## src/rtl/gamecube_command_sender.sv

```systemverilog
// Sequences the Gamecube bit transmitter through a whole console command:
// LEN bytes MSB first plus a trailing stop bit, one bit per 4-cycle slot.
module gamecube_command_sender #(
  parameter int MAX_BYTES = 3,
  parameter int LEN_W     = 2
) (
  input  logic                   CLK,
  input  logic                   n_RST,
  input  logic                   START,
  input  logic [LEN_W-1:0]       LEN,
  input  logic [8*MAX_BYTES-1:0] CMD,
  input  logic                   BUSY,
  output logic                   n_SEND,
  output logic                   TX,
  output logic                   ACTIVE,
  output logic                   DONE,
  output logic                   REJECT,
  output logic                   FAULT
);

  localparam int CMD_W = 8 * MAX_BYTES;
  localparam int CNT_W = $clog2(CMD_W + 2);
  localparam logic [LEN_W:0]   MAX_LEN = (LEN_W + 1)'(MAX_BYTES);
  localparam logic [CNT_W-1:0] CNT_ONE = CNT_W'(1);

  typedef enum logic [1:0] {
    IDLE  = 2'd0,
    SEND  = 2'd1,
    DRAIN = 2'd2
  } state_t;

  state_t           state_r, state_s;
  logic [1:0]       phase_r, phase_s;
  logic [CNT_W-1:0] bit_cnt_r, bit_cnt_s;
  logic [CNT_W-1:0] last_bit_r, last_bit_s;
  logic [CMD_W-1:0] shift_r, shift_s;
  logic             n_send_r, n_send_s;
  logic             tx_r, tx_s;
  logic             active_r, active_s;
  logic             done_r, done_s;
  logic             reject_r, reject_s;
  logic             fault_r, fault_s;
  logic             len_bad_s;

  assign len_bad_s = (LEN == {LEN_W{1'b0}}) || ({1'b0, LEN} > MAX_LEN);

  // State and output registers
  always_ff @(posedge CLK or negedge n_RST) begin
    if (!n_RST) begin
      state_r    <= IDLE;
      phase_r    <= 2'd0;
      bit_cnt_r  <= {CNT_W{1'b0}};
      last_bit_r <= {CNT_W{1'b0}};
      shift_r    <= {CMD_W{1'b0}};
      n_send_r   <= 1'b1;
      tx_r       <= 1'b1;
      active_r   <= 1'b0;
      done_r     <= 1'b0;
      reject_r   <= 1'b0;
      fault_r    <= 1'b0;
    end else begin
      state_r    <= state_s;
      phase_r    <= phase_s;
      bit_cnt_r  <= bit_cnt_s;
      last_bit_r <= last_bit_s;
      shift_r    <= shift_s;
      n_send_r   <= n_send_s;
      tx_r       <= tx_s;
      active_r   <= active_s;
      done_r     <= done_s;
      reject_r   <= reject_s;
      fault_r    <= fault_s;
    end
  end

  // Next-state and next-output logic
  always_comb begin
    state_s    = state_r;
    phase_s    = phase_r;
    bit_cnt_s  = bit_cnt_r;
    last_bit_s = last_bit_r;
    shift_s    = shift_r;
    n_send_s   = n_send_r;
    tx_s       = tx_r;
    active_s   = active_r;
    done_s     = 1'b0;
    reject_s   = 1'b0;
    fault_s    = 1'b0;

    case (state_r)
      IDLE: begin
        if (START) begin
          if (len_bad_s) begin
            reject_s = 1'b1;
          end else begin
            state_s    = SEND;
            phase_s    = 2'd0;
            bit_cnt_s  = {CNT_W{1'b0}};
            // index of the stop bit, i.e. 8*LEN
            last_bit_s = CNT_W'({LEN, 3'b000});
            shift_s    = CMD;
            tx_s       = CMD[CMD_W-1];
            n_send_s   = 1'b0;
            active_s   = 1'b1;
          end
        end else begin
          state_s = IDLE;
        end
      end

      SEND: begin
        phase_s = phase_r + 2'd1;
        case (phase_r)
          2'd2: begin
            if (!BUSY) begin
              state_s   = IDLE;
              phase_s   = 2'd0;
              bit_cnt_s = {CNT_W{1'b0}};
              n_send_s  = 1'b1;
              tx_s      = 1'b1;
              active_s  = 1'b0;
              fault_s   = 1'b1;
            end else begin
              state_s = SEND;
            end
          end
          2'd3: begin
            if (bit_cnt_r == last_bit_r) begin
              state_s   = DRAIN;
              phase_s   = 2'd0;
              bit_cnt_s = {CNT_W{1'b0}};
              n_send_s  = 1'b1;
              tx_s      = 1'b1;
            end else begin
              bit_cnt_s = bit_cnt_r + CNT_ONE;
              shift_s   = {shift_r[CMD_W-2:0], 1'b1};
              // shift register may still hold unused trailing bytes, so force the stop bit
              tx_s      = (bit_cnt_s == last_bit_r) ? 1'b1 : shift_r[CMD_W-2];
            end
          end
          default: begin
            state_s = SEND;
          end
        endcase
      end

      DRAIN: begin
        state_s  = IDLE;
        active_s = 1'b0;
        done_s   = 1'b1;
      end

      default: begin
        state_s   = IDLE;
        phase_s   = 2'd0;
        bit_cnt_s = {CNT_W{1'b0}};
        n_send_s  = 1'b1;
        tx_s      = 1'b1;
        active_s  = 1'b0;
      end
    endcase
  end

  assign n_SEND = n_send_r;
  assign TX     = tx_r;
  assign ACTIVE = active_r;
  assign DONE   = done_r;
  assign REJECT = reject_r;
  assign FAULT  = fault_r;

endmodule
```

## config.mk

```make
export PLATFORM = ihp-sg13g2
export DESIGN_NAME = gamecube_command_sender
export DESIGN_NICKNAME = d
export VERILOG_FILES = /design/src/rtl/gamecube_command_sender.sv
export SDC_FILE = /design/constraint.sdc
export NUM_CORES = 1
export LEC_CHECK = 0
export BUFFER_PORTS_ARGS = -buffer_cell sg13g2_buf_2
export CAP_MARGIN = 5
export CORE_MARGIN = 30
export CORE_UTILIZATION = 40
export DETAILED_ROUTE_END_ITERATION = 12
export GPL_TIMING_DRIVEN = 0
export SLEW_MARGIN = 20
export SYNTH_ARGS = -nofsm -noshare
export SYNTH_HDL_FRONTEND = slang
export SYNTH_SLANG_ARGS = --single-unit
```

## constraint.sdc

```tcl
create_clock -name CLK -period 2.2 [get_ports CLK]
set_input_delay 0.44 -clock CLK [delete_from_list [all_inputs] [get_ports CLK]]
set_output_delay 0.44 -clock CLK [all_outputs]
set_load 0.03 [all_outputs]
```

==> results of run 1 <==
-- state kept, by name (all words and copies together) (netlist names) --
signal	count
REJECT	1
FAULT	1
ACTIVE	1
bit_cnt_r	5
DONE	1
TX	1
n_SEND	1
state_r	2
last_bit_r	2
shift_r	23
phase_r	2
-- layer usage --
| layer | up-vias | global-route usage | wire [um] |
|---|---|---|---|
| Metal3 | 4 | 0.0640 | 2740 |
| Metal1 | 735 | - | - |
| Metal2 | 568 | 0.0819 | 3220 |
| Metal5 | - | 0 | 0 |
| Metal4 | 0 | 0 | 8 |
-- where the power goes --
| group | internal [mW] | switching [mW] | total (mW) |
|---|---|---|---|
| clock | 0.150 | 0.146 | 0.296 |
| sequential | 1.38 | 0.107 | 1.49 |
| combinational | 0.507 | 0.333 | 0.840 |
-- worst max path at each step --
stage	slack (ns)	to	depth (start not counted)
CTS	0.55	shift_r[9]$_DFFE_PN0P_	9
floorplan	1.05	shift_r[10]$_DFFE_PN0P_	6
global route	0.47	shift_r[19]$_DFFE_PN0P_	9
global placement	0.84	shift_r[8]$_DFFE_PN0P_	6
detailed placement	0.57	shift_r[3]$_DFFE_PN0P_	9
finish	0.56	shift_r[9]$_DFFE_PN0P_	9
-- logic make-up (layout without fill, tap and decap cells) --
kind of cell	Yosys count	count (layout)
compound gates	23	23
xor+xnor	1	1
buf+inv	8	64
flops	40	40
mux	47	47
simple gates	47	47
-- through the flow --
step / instance area (um2) / hold WS [ns] / util / cells / total power [mW]
finish: 4110 / 0.296 / 0.481 / 222 / 2.62
CTS: 4110 / 0.302 / 0.481 / 222 / 2.66
global route: 4110 / 0.328 / 0.481 / 222 / 2.77
floorplan: 3570 / 0.270 / - / 166 / 2.16
detailed placement: 3980 / 0.291 / 0.466 / 213 / 2.35
global placement: 3890 / 0.278 / 0.456 / 201 / 2.32
-- placed cells by master (no fill, tap or decap) --
master	n
mux2_1	44
dfrbpq_1	40
buf_2	35
buf_1	15
o21ai_1	13
nand2_1	11
buf_4	9
nor2_1	7
nand3_1	7
nor2b_1	6
a21oi_1	6
nand2b_1	5
buf_8	3
a21o_1	3
mux2_2	3
inv_1	2
or2_1	2
nor3_1	2
and3_1	2
nand2_2	2
xor2_1	1
or3_1	1
or4_1	1
and2_1	1
a22oi_1	1
-- critical path: stages, from the launching register on --
cell,delay [ns]
dfrbpq_1,0.19
buf_8,0.08
buf_1,0.12
or3_1,0.17
or4_1,0.22
nand2_2,0.11
nand2_2,0.15
buf_8,0.12
buf_1,0.18
mux2_1,0.18
-- layout make-up --
class                           instances  area (um2)  area share
Buffer                                  6        92.5      0.0225
Clock buffer                            9         131      0.0318
Inverter                                2        10.9     0.00265
Multi-Input combinational cell        118        1510       0.367
Sequential cell                        40        1960       0.477
Timing Repair Buffer                   47         405      0.0985
==> metrics.md, run 1 <==
| Metric | Value |
|---|---|
| Clock Path Buffers | `2` |
| Slack of the critical path | `0.560 ns` |
| Setup Slack @ Placement | `0.570 ns` |
| Fin Setup TNS | `0 ns` |
| Die ar. | `around 0.024 mm2` |
| H-tree Lvls | `3` |
| CTS buffer count | `9` |
| Min-delay worst type | `flip-flop to flip-flop` |
| Status | `finished clean` |
| Root buffer cell | `buf_4` |
| Reg-to-Reg Start | `bit_cnt_r[0]$_DFFE_PN0P_` |
| Synth cell types | `23` |
| Maximum VDD drop | `12200 uV` |
| CTS tree | `done` |
| IO Port Bufs | `35` |
| Area Growth Syn to Fin | `15.0%` |
| Routability cong. | `roughly 0.5` |
| Yosys top cell area share | `0.549` |
| YS warnings | `1` |
| CP Launch Type | `flip-flop` |
| Post-DP HPWL | `~4800 um` |
| Mapped Cells | `approximately 170` |
| Final Hold Viols | `0` |
| LEAKAGE | `299 nW` |
| Final Cycle Share | `0.746` |
| Row count | `24` |
| Final net count | `254` |
| Core Region | `~0.0085 mm2` |
| Sequential area share after synthesis | `0.549` |
| Power Density | `639 mW/mm2` |
| Minimum clock period | `approximately 1.6 ns` |
| Skew final | `about 0.003 ns` |
| Largest net degree at the start of global routing | `9` |
| Slew @ Worst Pin | `approximately 0.23 ns` |
| DRT iter0 DRCs | `67` |
| Hold EP | `n_SEND$_DFFE_PN1P_` |
| PostCTS Resize Cnt | `0` |
| CP required | `2.30 ns` |
| Crit end category | `flip-flop` |
| I/O pin count | `36` |
| Tot GR Track Use | `0.0360` |
| Worst setup path start | `bit_cnt_r[0]$_DFFE_PN0P_` |
| RSZ-0062 raised after global routing | `no` |
| Worst-path maximum fanout | `8` |
| First-pass GRT wire length | `~9300 um` |
| Max-Cap Viols | `0` |
| Post-synth top flop | `dfrbpq_1` |
| Reg-to-Reg End | `shift_r[9]$_DFFE_PN0P_` |
| CP Data Arrival Time | `about 1.7 ns` |
| Register-to-Register Path Depth | `9` |
| Simple-Gate Fraction of Synth Area | `0.116` |
| Routed vias/inst | `about 5.9` |
| Fillcell total | `about 500` |
| Overflow after GRT | `0` |
| Fmax | `just over 600 MHz` |
| Final setup fails | `0` |
| Post-CTS Hold Buffers | `0` |
| Setup Buffers After CTS | `0` |
| Initial antenna violation count | `0` |
| # Taps | `0` |
| Dominant cell type by area after synthesis | `dfrbpq_1` |
| Final ANT Viol Nets | `0` |
| Hold_sp | `n_SEND$_DFFE_PN1P_` |
| Share of layout cells above drive strength 1 | `0.234` |
| Drt wl/cell | `26.9 um` |
| Initial Utilization | `0.418` |
| Clk sink count | `40` |
| Synth area leaders | `dfrbpq_1, mux2_1, o21ai_1, nand2_1, buf_8` |
| Routed WL | `about 6000 um` |
| DRC viols | `0` |
| Post-synthesis compound-gate area fraction | `0.0620` |
| XOR/XNOR share of the synthesized area | `0.00407` |
| Hold Crit Depth | `2` |
| Die Height | `154 um` |
| DRT Pass-1 Iters | `4` |
| Mux cell area share after synthesis | `0.240` |
| Max-fanout violation count | `0` |
| Skew-Pair Late Insertion Delay | `about 0.22 ns` |
| Worst-path clk slew | `approximately 0.040 ns` |
| Via count | `between 1000 and 1500` |
| Main combinational cell family by area after synthesis | `multiplexers` |
| Post-synth top cells | `mux2_1, dfrbpq_1, o21ai_1` |
| R2R Setup Slk | `approximately 0.56 ns` |
| WS Path Type | `flip-flop to flip-flop` |
| Post-Syn Nets | `roughly 200` |
| Register bit total from synthesis | `40` |
| Die X | `about 150 um` |
| Mapped Area | `about 0.0036 mm2` |
| Final slew viol count | `0` |
| Ant diodes | `0` |
| Vias in the first global route | `about 1500` |
| Cell with the most instances after synthesis | `mux2_1` |
| Relative slew slack | `0.908` |
| Synthesized area per cell | `between 20 and 25 um2` |
No activity file was read; power rests on OpenSTA's default activity.
==> inputs of run 2 (changes only) <==
==> constraint.sdc (replaced) <==
create_clock -name CLK -period 1.65 [get_ports CLK]
set_input_delay 0.33 -clock CLK [delete_from_list [all_inputs] [get_ports CLK]]
set_output_delay 0.33 -clock CLK [all_outputs]
set_load 0.03 [all_outputs]
==> metrics.md, run 2 (synthesis gave the netlist of run 1 again) <==
| Metric | Value |
|---|---|
| Die ar. | `between 0.02 and 0.025 mm2` |
| Fmax | `between 600 and 700 MHz` |
| CP required | `between 1.5 and 2 ns` |
| # Taps | `0` |
| Drt wl/cell | `around 27 um` |
| Max-Cap Viols | `0` |
| CP Launch Type | `flip-flop` |
| Slowest CP cell | `or4_1` |
| Top reg by flops | `shift_r` |
| Fillcell total | `roughly 500` |
| Post-DP HPWL | `between 4000 and 5000 um` |
| IO Port Bufs | `35` |
| Final ANT Viol Nets | `0` |
| CTS tree | `done` |
| CP Buf/Inv Count | `4` |
| Routed WL | `between 5000 and 6000 um` |
| Area Growth Syn to Fin | `15.5%` |
| Crit-path max cell delay | `around 0.22 ns` |
| Initial Utilization | `0.418` |
| Clock Path Buffers | `2` |
| Skew final | `about 0.003 ns` |
| Fin Setup TNS | `0 ns` |
| RSZ-0062 raised after global routing | `no` |
| Tot GR Track Use | `0.0360` |
| Flip-flop count of the largest register after layout | `23` |
| Overflow after GRT | `0` |
| First-pass GRT wire length | `9300 um` |
| Slack of the critical path | `roughly 0.095 ns` |
| DRT Pass-1 Iters | `4` |
| Crit-path cells | `buf_8 > buf_1 > or3_1 > or4_1 > nand2_2 > nand2_2 > buf_8 > buf_2 > mux2_1` |
| Post-CTS Hold Buffers | `0` |
| Share of layout cells above drive strength 1 | `0.241` |
| Final Hold Slack | `a little under 0.3 ns` |
| Clk sink count | `40` |
| Setup Slack @ Placement | `slightly below 0.02 ns` |
| Biggest regs | `shift_r (23), bit_cnt_r (5)` |
| Crit end category | `flip-flop` |
| Final Hold Viols | `0` |
| CTS buffer count | `9` |
| Die Height | `between 150 and 200 um` |
| Routed vias/inst | `5.89` |
| Final Cycle Share | `0.943` |
| LEAKAGE | `approximately 300 nW` |
| Power Density | `approximately 850 mW/mm2` |
| Worst-path maximum fanout | `8` |
| H-tree Lvls | `3` |
| Root buffer cell | `buf_4` |
| Status | `finished clean` |
| Final setup fails | `0` |
| Skew-Pair Late Insertion Delay | `0.22 ns` |
| I/O pin count | `36` |
| Initial antenna violation count | `0` |
| Core Region | `approximately 0.0085 mm2` |
| Die X | `~150 um` |
| Final slew viol count | `0` |
| Maximum VDD drop | `approximately 16000 uV` |
| Row count | `24` |
| Ant diodes | `0` |
| Relative slew slack | `0.909` |
| Reg area | `roughly 0.0020 mm2` |
| WS Path Type | `flip-flop to flip-flop` |
| Via count | `roughly 1300` |
| Slew @ Worst Pin | `0.228 ns` |
| Final net count | `~260` |
| Vias in the first global route | `roughly 1500` |
| DRC viols | `0` |
| Min-delay worst type | `flip-flop to flip-flop` |
| Minimum clock period | `around 1.6 ns` |
| Most common cell after layout, fill and taps aside | `mux2_1` |
| Largest net degree at the start of global routing | `9` |
| Most frequent cells in the layout | `mux2_1, dfrbpq_1, buf_2, buf_1, o21ai_1` |
| Multi-input logic area | `between 0.0015 and 0.002 mm2` |
| DRT iter0 DRCs | `between 60 and 70` |
| CP Data Arrival Time | `~1.7 ns` |
| Routability cong. | `roughly 0.50` |
| Family with the most delay on the worst path | `simple AND/OR/NAND/NOR gates` |
| Worst-path clk slew | `0.04 ns` |
| Max-fanout violation count | `0` |
==> run 2: cell types whose count changed in the layout (fill, tap and decap cells not counted) <==
cell,change
buf_2,+2
==> run 2: routing by layer <==
layer	part of all wire	wire length, um	up-vias	GRT usage
Metal5	0	0	-	0
Metal4	0.0013	8	0	0
Metal3	0.46	2770	4	0.0640
Metal2	0.54	3220	576	0.0819
Metal1	-	-	739	-
==> run 2: worst paths after layout <==
kind	from	endpoint	slack [ns]	cells past startpoint
max in group asynchronous	n_RST	shift_r[22]$_DFFE_PN0P_	0.71	4
max	bit_cnt_r[0]$_DFFE_PN0P_	shift_r[9]$_DFFE_PN0P_	0.09	9
max reg2reg	bit_cnt_r[0]$_DFFE_PN0P_	shift_r[9]$_DFFE_PN0P_	0.09	9
min	n_SEND$_DFFE_PN1P_	n_SEND$_DFFE_PN1P_	0.30	2
min in group asynchronous	n_RST	shift_r[21]$_DFFE_PN0P_	0.60	3
min reg2reg	n_SEND$_DFFE_PN1P_	n_SEND$_DFFE_PN1P_	0.30	2
==> run 2: power breakdown <==
part,internal [mW],total [mW],switching (mW)
clock network,0.199,0.395,0.196
registers,1.84,1.98,0.143
logic,0.684,1.13,0.448
total,2.72,3.51,0.787
==> run 2: area by class of cell <==
cell class	count	area share
inverters	2	0.00264
flip-flops and latches	40	0.475
multi-input cells	118	0.366
clock buffers	9	0.0317
plain buffers	6	0.0224
repair buffers	49	0.103
==> run 2: through the flow <==
stage / cells / total power, mW / utilization / cell area (um2)
after global routing: 224 / 3.70 / 0.483 / 4120
final: 224 / 3.51 / 0.483 / 4120
after detailed placement: 213 / 3.14 / 0.466 / 3980
after global placement: 201 / 3.09 / 0.456 / 3890
after floorplan: 166 / 2.88 / - / 3570
after CTS: 222 / 3.54 / 0.481 / 4110
==> run 2: worst register-to-register path, delay by kind of cell, from the launching register on <==
family / cells / stage delay, ns
buf+inv: 4 / 0.46
flops: 1 / 0.19
mux: 1 / 0.16
simple gates: 4 / 0.65
==> run 2: timing repair <==
item | 4_1_cts | 5_1_grt
setup buffers | 0 | 2
cloned | 0 | 0
endpoints found under the setup margin | 2 | 14
pin swaps | 0 | 1
resized for setup | 1 | 1
==> inputs of run 3 (changes only) <==
--- a/config.mk
+++ b/config.mk
@@ -8,9 +8,10 @@
 export BUFFER_PORTS_ARGS = -buffer_cell sg13g2_buf_2
 export CAP_MARGIN = 5
 export CORE_MARGIN = 30
-export CORE_UTILIZATION = 40
+export CORE_UTILIZATION = 45
 export DETAILED_ROUTE_END_ITERATION = 12
 export GPL_TIMING_DRIVEN = 0
+export PLACE_DENSITY = 0.67
 export SLEW_MARGIN = 20
 export SYNTH_ARGS = -nofsm -noshare
 export SYNTH_HDL_FRONTEND = slang
==> constraint.sdc (replaced) <==
create_clock -name CLK -period 1.65 [get_ports CLK]
set_input_delay 0.33 -clock CLK [delete_from_list [all_inputs] [get_ports CLK]]
set_output_delay 0.33 -clock CLK [all_outputs]
set_load 0.005 [all_outputs]
==> metrics.md, run 3 (synthesis gave the netlist of run 1 again) <==
| Metric | Value |
|---|---|
| Status | `finished clean` |
| DRT iter0 DRCs | `49` |
| Max-Cap Viols | `0` |
| Largest net degree at the start of global routing | `9` |
| Final net count | `roughly 250` |
| Fmax | `approximately 640 MHz` |
| CP Data Arrival Time | `roughly 1.7 ns` |
| Final Hold Viols | `0` |
| P_sw | `0.788 mW` |
| Worst-path maximum fanout | `8` |
| LEAKAGE | `roughly 250 nW` |
| Clk network pwr share | `0.116` |
| Skew-Pair Late Insertion Delay | `approximately 0.23 ns` |
| Reg-to-Reg Start | `bit_cnt_r[0]$_DFFE_PN0P_` |
| Worst-path clk slew | `0.04 ns` |
| Root buffer cell | `buf_4` |
| Most frequent cells in the layout | `mux2_1, dfrbpq_1, buf_2, o21ai_1, buf_1` |
| Initial Utilization | `0.463` |
| R2R Setup Slk | `around 0.090 ns` |
| # Taps | `0` |
| Ant diodes | `0` |
| Crit-path cells | `buf_8 > buf_1 > or3_1 > or4_1 > nand2_2 > nand2_2 > buf_8 > buf_2 > mux2_1` |
| Final slew viol count | `0` |
| First-pass GRT wire length | `9830 um` |
| Routed WL | `around 6400 um` |
| Final ANT Viol Nets | `0` |
| Clock Path Buffers | `2` |
| Final Cycle Share | `0.946` |
| Slew @ Worst Pin | `between 0.2 and 0.25 ns` |
| CP required | `1.76 ns` |
| Relative slew slack | `0.907` |
| Register-to-Register Path Depth | `9` |
| WS Path Type | `flip-flop to flip-flop` |
| PostCTS Resize Cnt | `0` |
| Row count | `23` |
| Die ar. | `between 0.02 and 0.025 mm2` |
| Top reg by flops | `shift_r` |
| RSZ-0062 raised after global routing | `no` |
| Reg-to-Reg End | `shift_r[4]$_DFFE_PN0P_` |
| Power Density | `~850 mW/mm2` |
| Fillcell total | `420` |
| Die X | `around 150 um` |
| Combinational share of power | `0.317` |
| Final core utilization | `0.531` |
| Initial antenna violation count | `0` |
| Flop pwr share | `0.567` |
| Via count | `about 1400` |
| Drt wl/cell | `roughly 29 um` |
| Share of layout cells above drive strength 1 | `0.244` |
| Post-DP HPWL | `about 5200 um` |
| Biggest regs | `shift_r (23), bit_cnt_r (5)` |
| Family with the most delay on the worst path | `simple AND/OR/NAND/NOR gates` |
| Routed vias/inst | `6.37` |
| Clk sink count | `40` |
| Crit end category | `flip-flop` |
| Final setup fails | `0` |
| Fin Setup TNS | `0 ns` |
| DRT Pass-1 Iters | `4` |
| Max-fanout violation count | `0` |
| Crit-path max cell delay | `about 0.21 ns` |
| Vias in the first global route | `between 1000 and 1500` |
| Minimum clock period | `roughly 1.6 ns` |
| H-tree Lvls | `3` |
| Core Region | `between 0.007 and 0.008 mm2` |
| Die Height | `149 um` |
| I/O pin count | `36` |
| Maximum VDD drop | `~3800 uV` |
| Setup Buffers After CTS | `0` |
| Min-delay worst type | `input pin to asynchronous set/reset pin` |
| Post-CTS Hold Buffers | `0` |
| Tot GR Track Use | `0.0411` |
| Most common cell after layout, fill and taps aside | `mux2_1` |
| Flip-flop count of the largest register after layout | `23` |
| CTS tree | `done` |
| Slowest CP cell | `or4_1` |
| Routability cong. | `around 0.5` |
| CP Launch Type | `flip-flop` |
| IO Port Bufs | `35` |
| Internal | `between 2 and 3 mW` |
| CP Buf/Inv Count | `4` |
| Skew final | `approximately 0.0044 ns` |
| DRC viols | `0` |
| Overflow after GRT | `0` |
| Area Growth Syn to Fin | `14.9%` |
| Net Sw Frac | `0.225` |
| CTS buffer count | `9` |
==> run 3: changes by cell type in the layout (fill, tap and decap cells not counted) <==
cell   change
buf_1      -3
==> run 3: layout make-up <==
type	count	area (um2)	area share
sequential	40	1960	0.478
clock buffer	9	131	0.0318
timing repair buffer	46	401	0.0977
buffer	6	92.5	0.0226
inverter	2	10.9	0.00265
multi-input combinational	118	1510	0.368
==> run 3: worst max path at each step <==
stage                                         from  cells past startpoint                      end
final                     bit_cnt_r[0]$_DFFE_PN0P_                      9   shift_r[4]$_DFFE_PN0P_
after global routing      bit_cnt_r[0]$_DFFE_PN0P_                      9  shift_r[18]$_DFFE_PN0P_
after CTS                 bit_cnt_r[0]$_DFFE_PN0P_                      9   shift_r[4]$_DFFE_PN0P_
after detailed placement  bit_cnt_r[0]$_DFFE_PN0P_                      9   shift_r[4]$_DFFE_PN0P_
after global placement      state_r[0]$_DFFE_PN0P_                      6  shift_r[18]$_DFFE_PN0P_
after floorplan             state_r[0]$_DFFE_PN0P_                      6  shift_r[10]$_DFFE_PN0P_
==> run 3: per-layer routing <==
| layer | routed length [um] | up-vias | global-route usage |
|---|---|---|---|
| Metal4 | 137 | 0 | 0 |
| Metal1 | - | 734 | - |
| Metal2 | 3420 | 642 | 0.105 |
| Metal5 | 0 | - | 0 |
| Metal3 | 2880 | 31 | 0.0643 |
==> run 3: stage by stage <==
step                cells  setup slack (ns)  hold slack, ns  cell area [um2]  power (mW)
floorplan             166             0.495           0.270             3570        2.85
global route          221            0.0150           0.269             4100        3.68
finish                221            0.0899           0.287             4100        3.51
CTS                   221            0.0188           0.281             4100        3.53
detailed placement    212            0.0453           0.306             3970        3.11
global placement      201             0.334           0.282             3890        3.04
==> run 3: power groups by stage <==
stage | clock (mW) | sequential, mW | combinational (mW)
2_1_floorplan | 0 | 1.96 | 0.890
3_3_place_gp | 0 | 1.99 | 1.05
3_5_place_dp | 0 | 2.01 | 1.11
5_1_grt | 0.456 | 2.02 | 1.21
6_report | 0.407 | 1.99 | 1.11
4_1_cts | 0.421 | 1.99 | 1.12
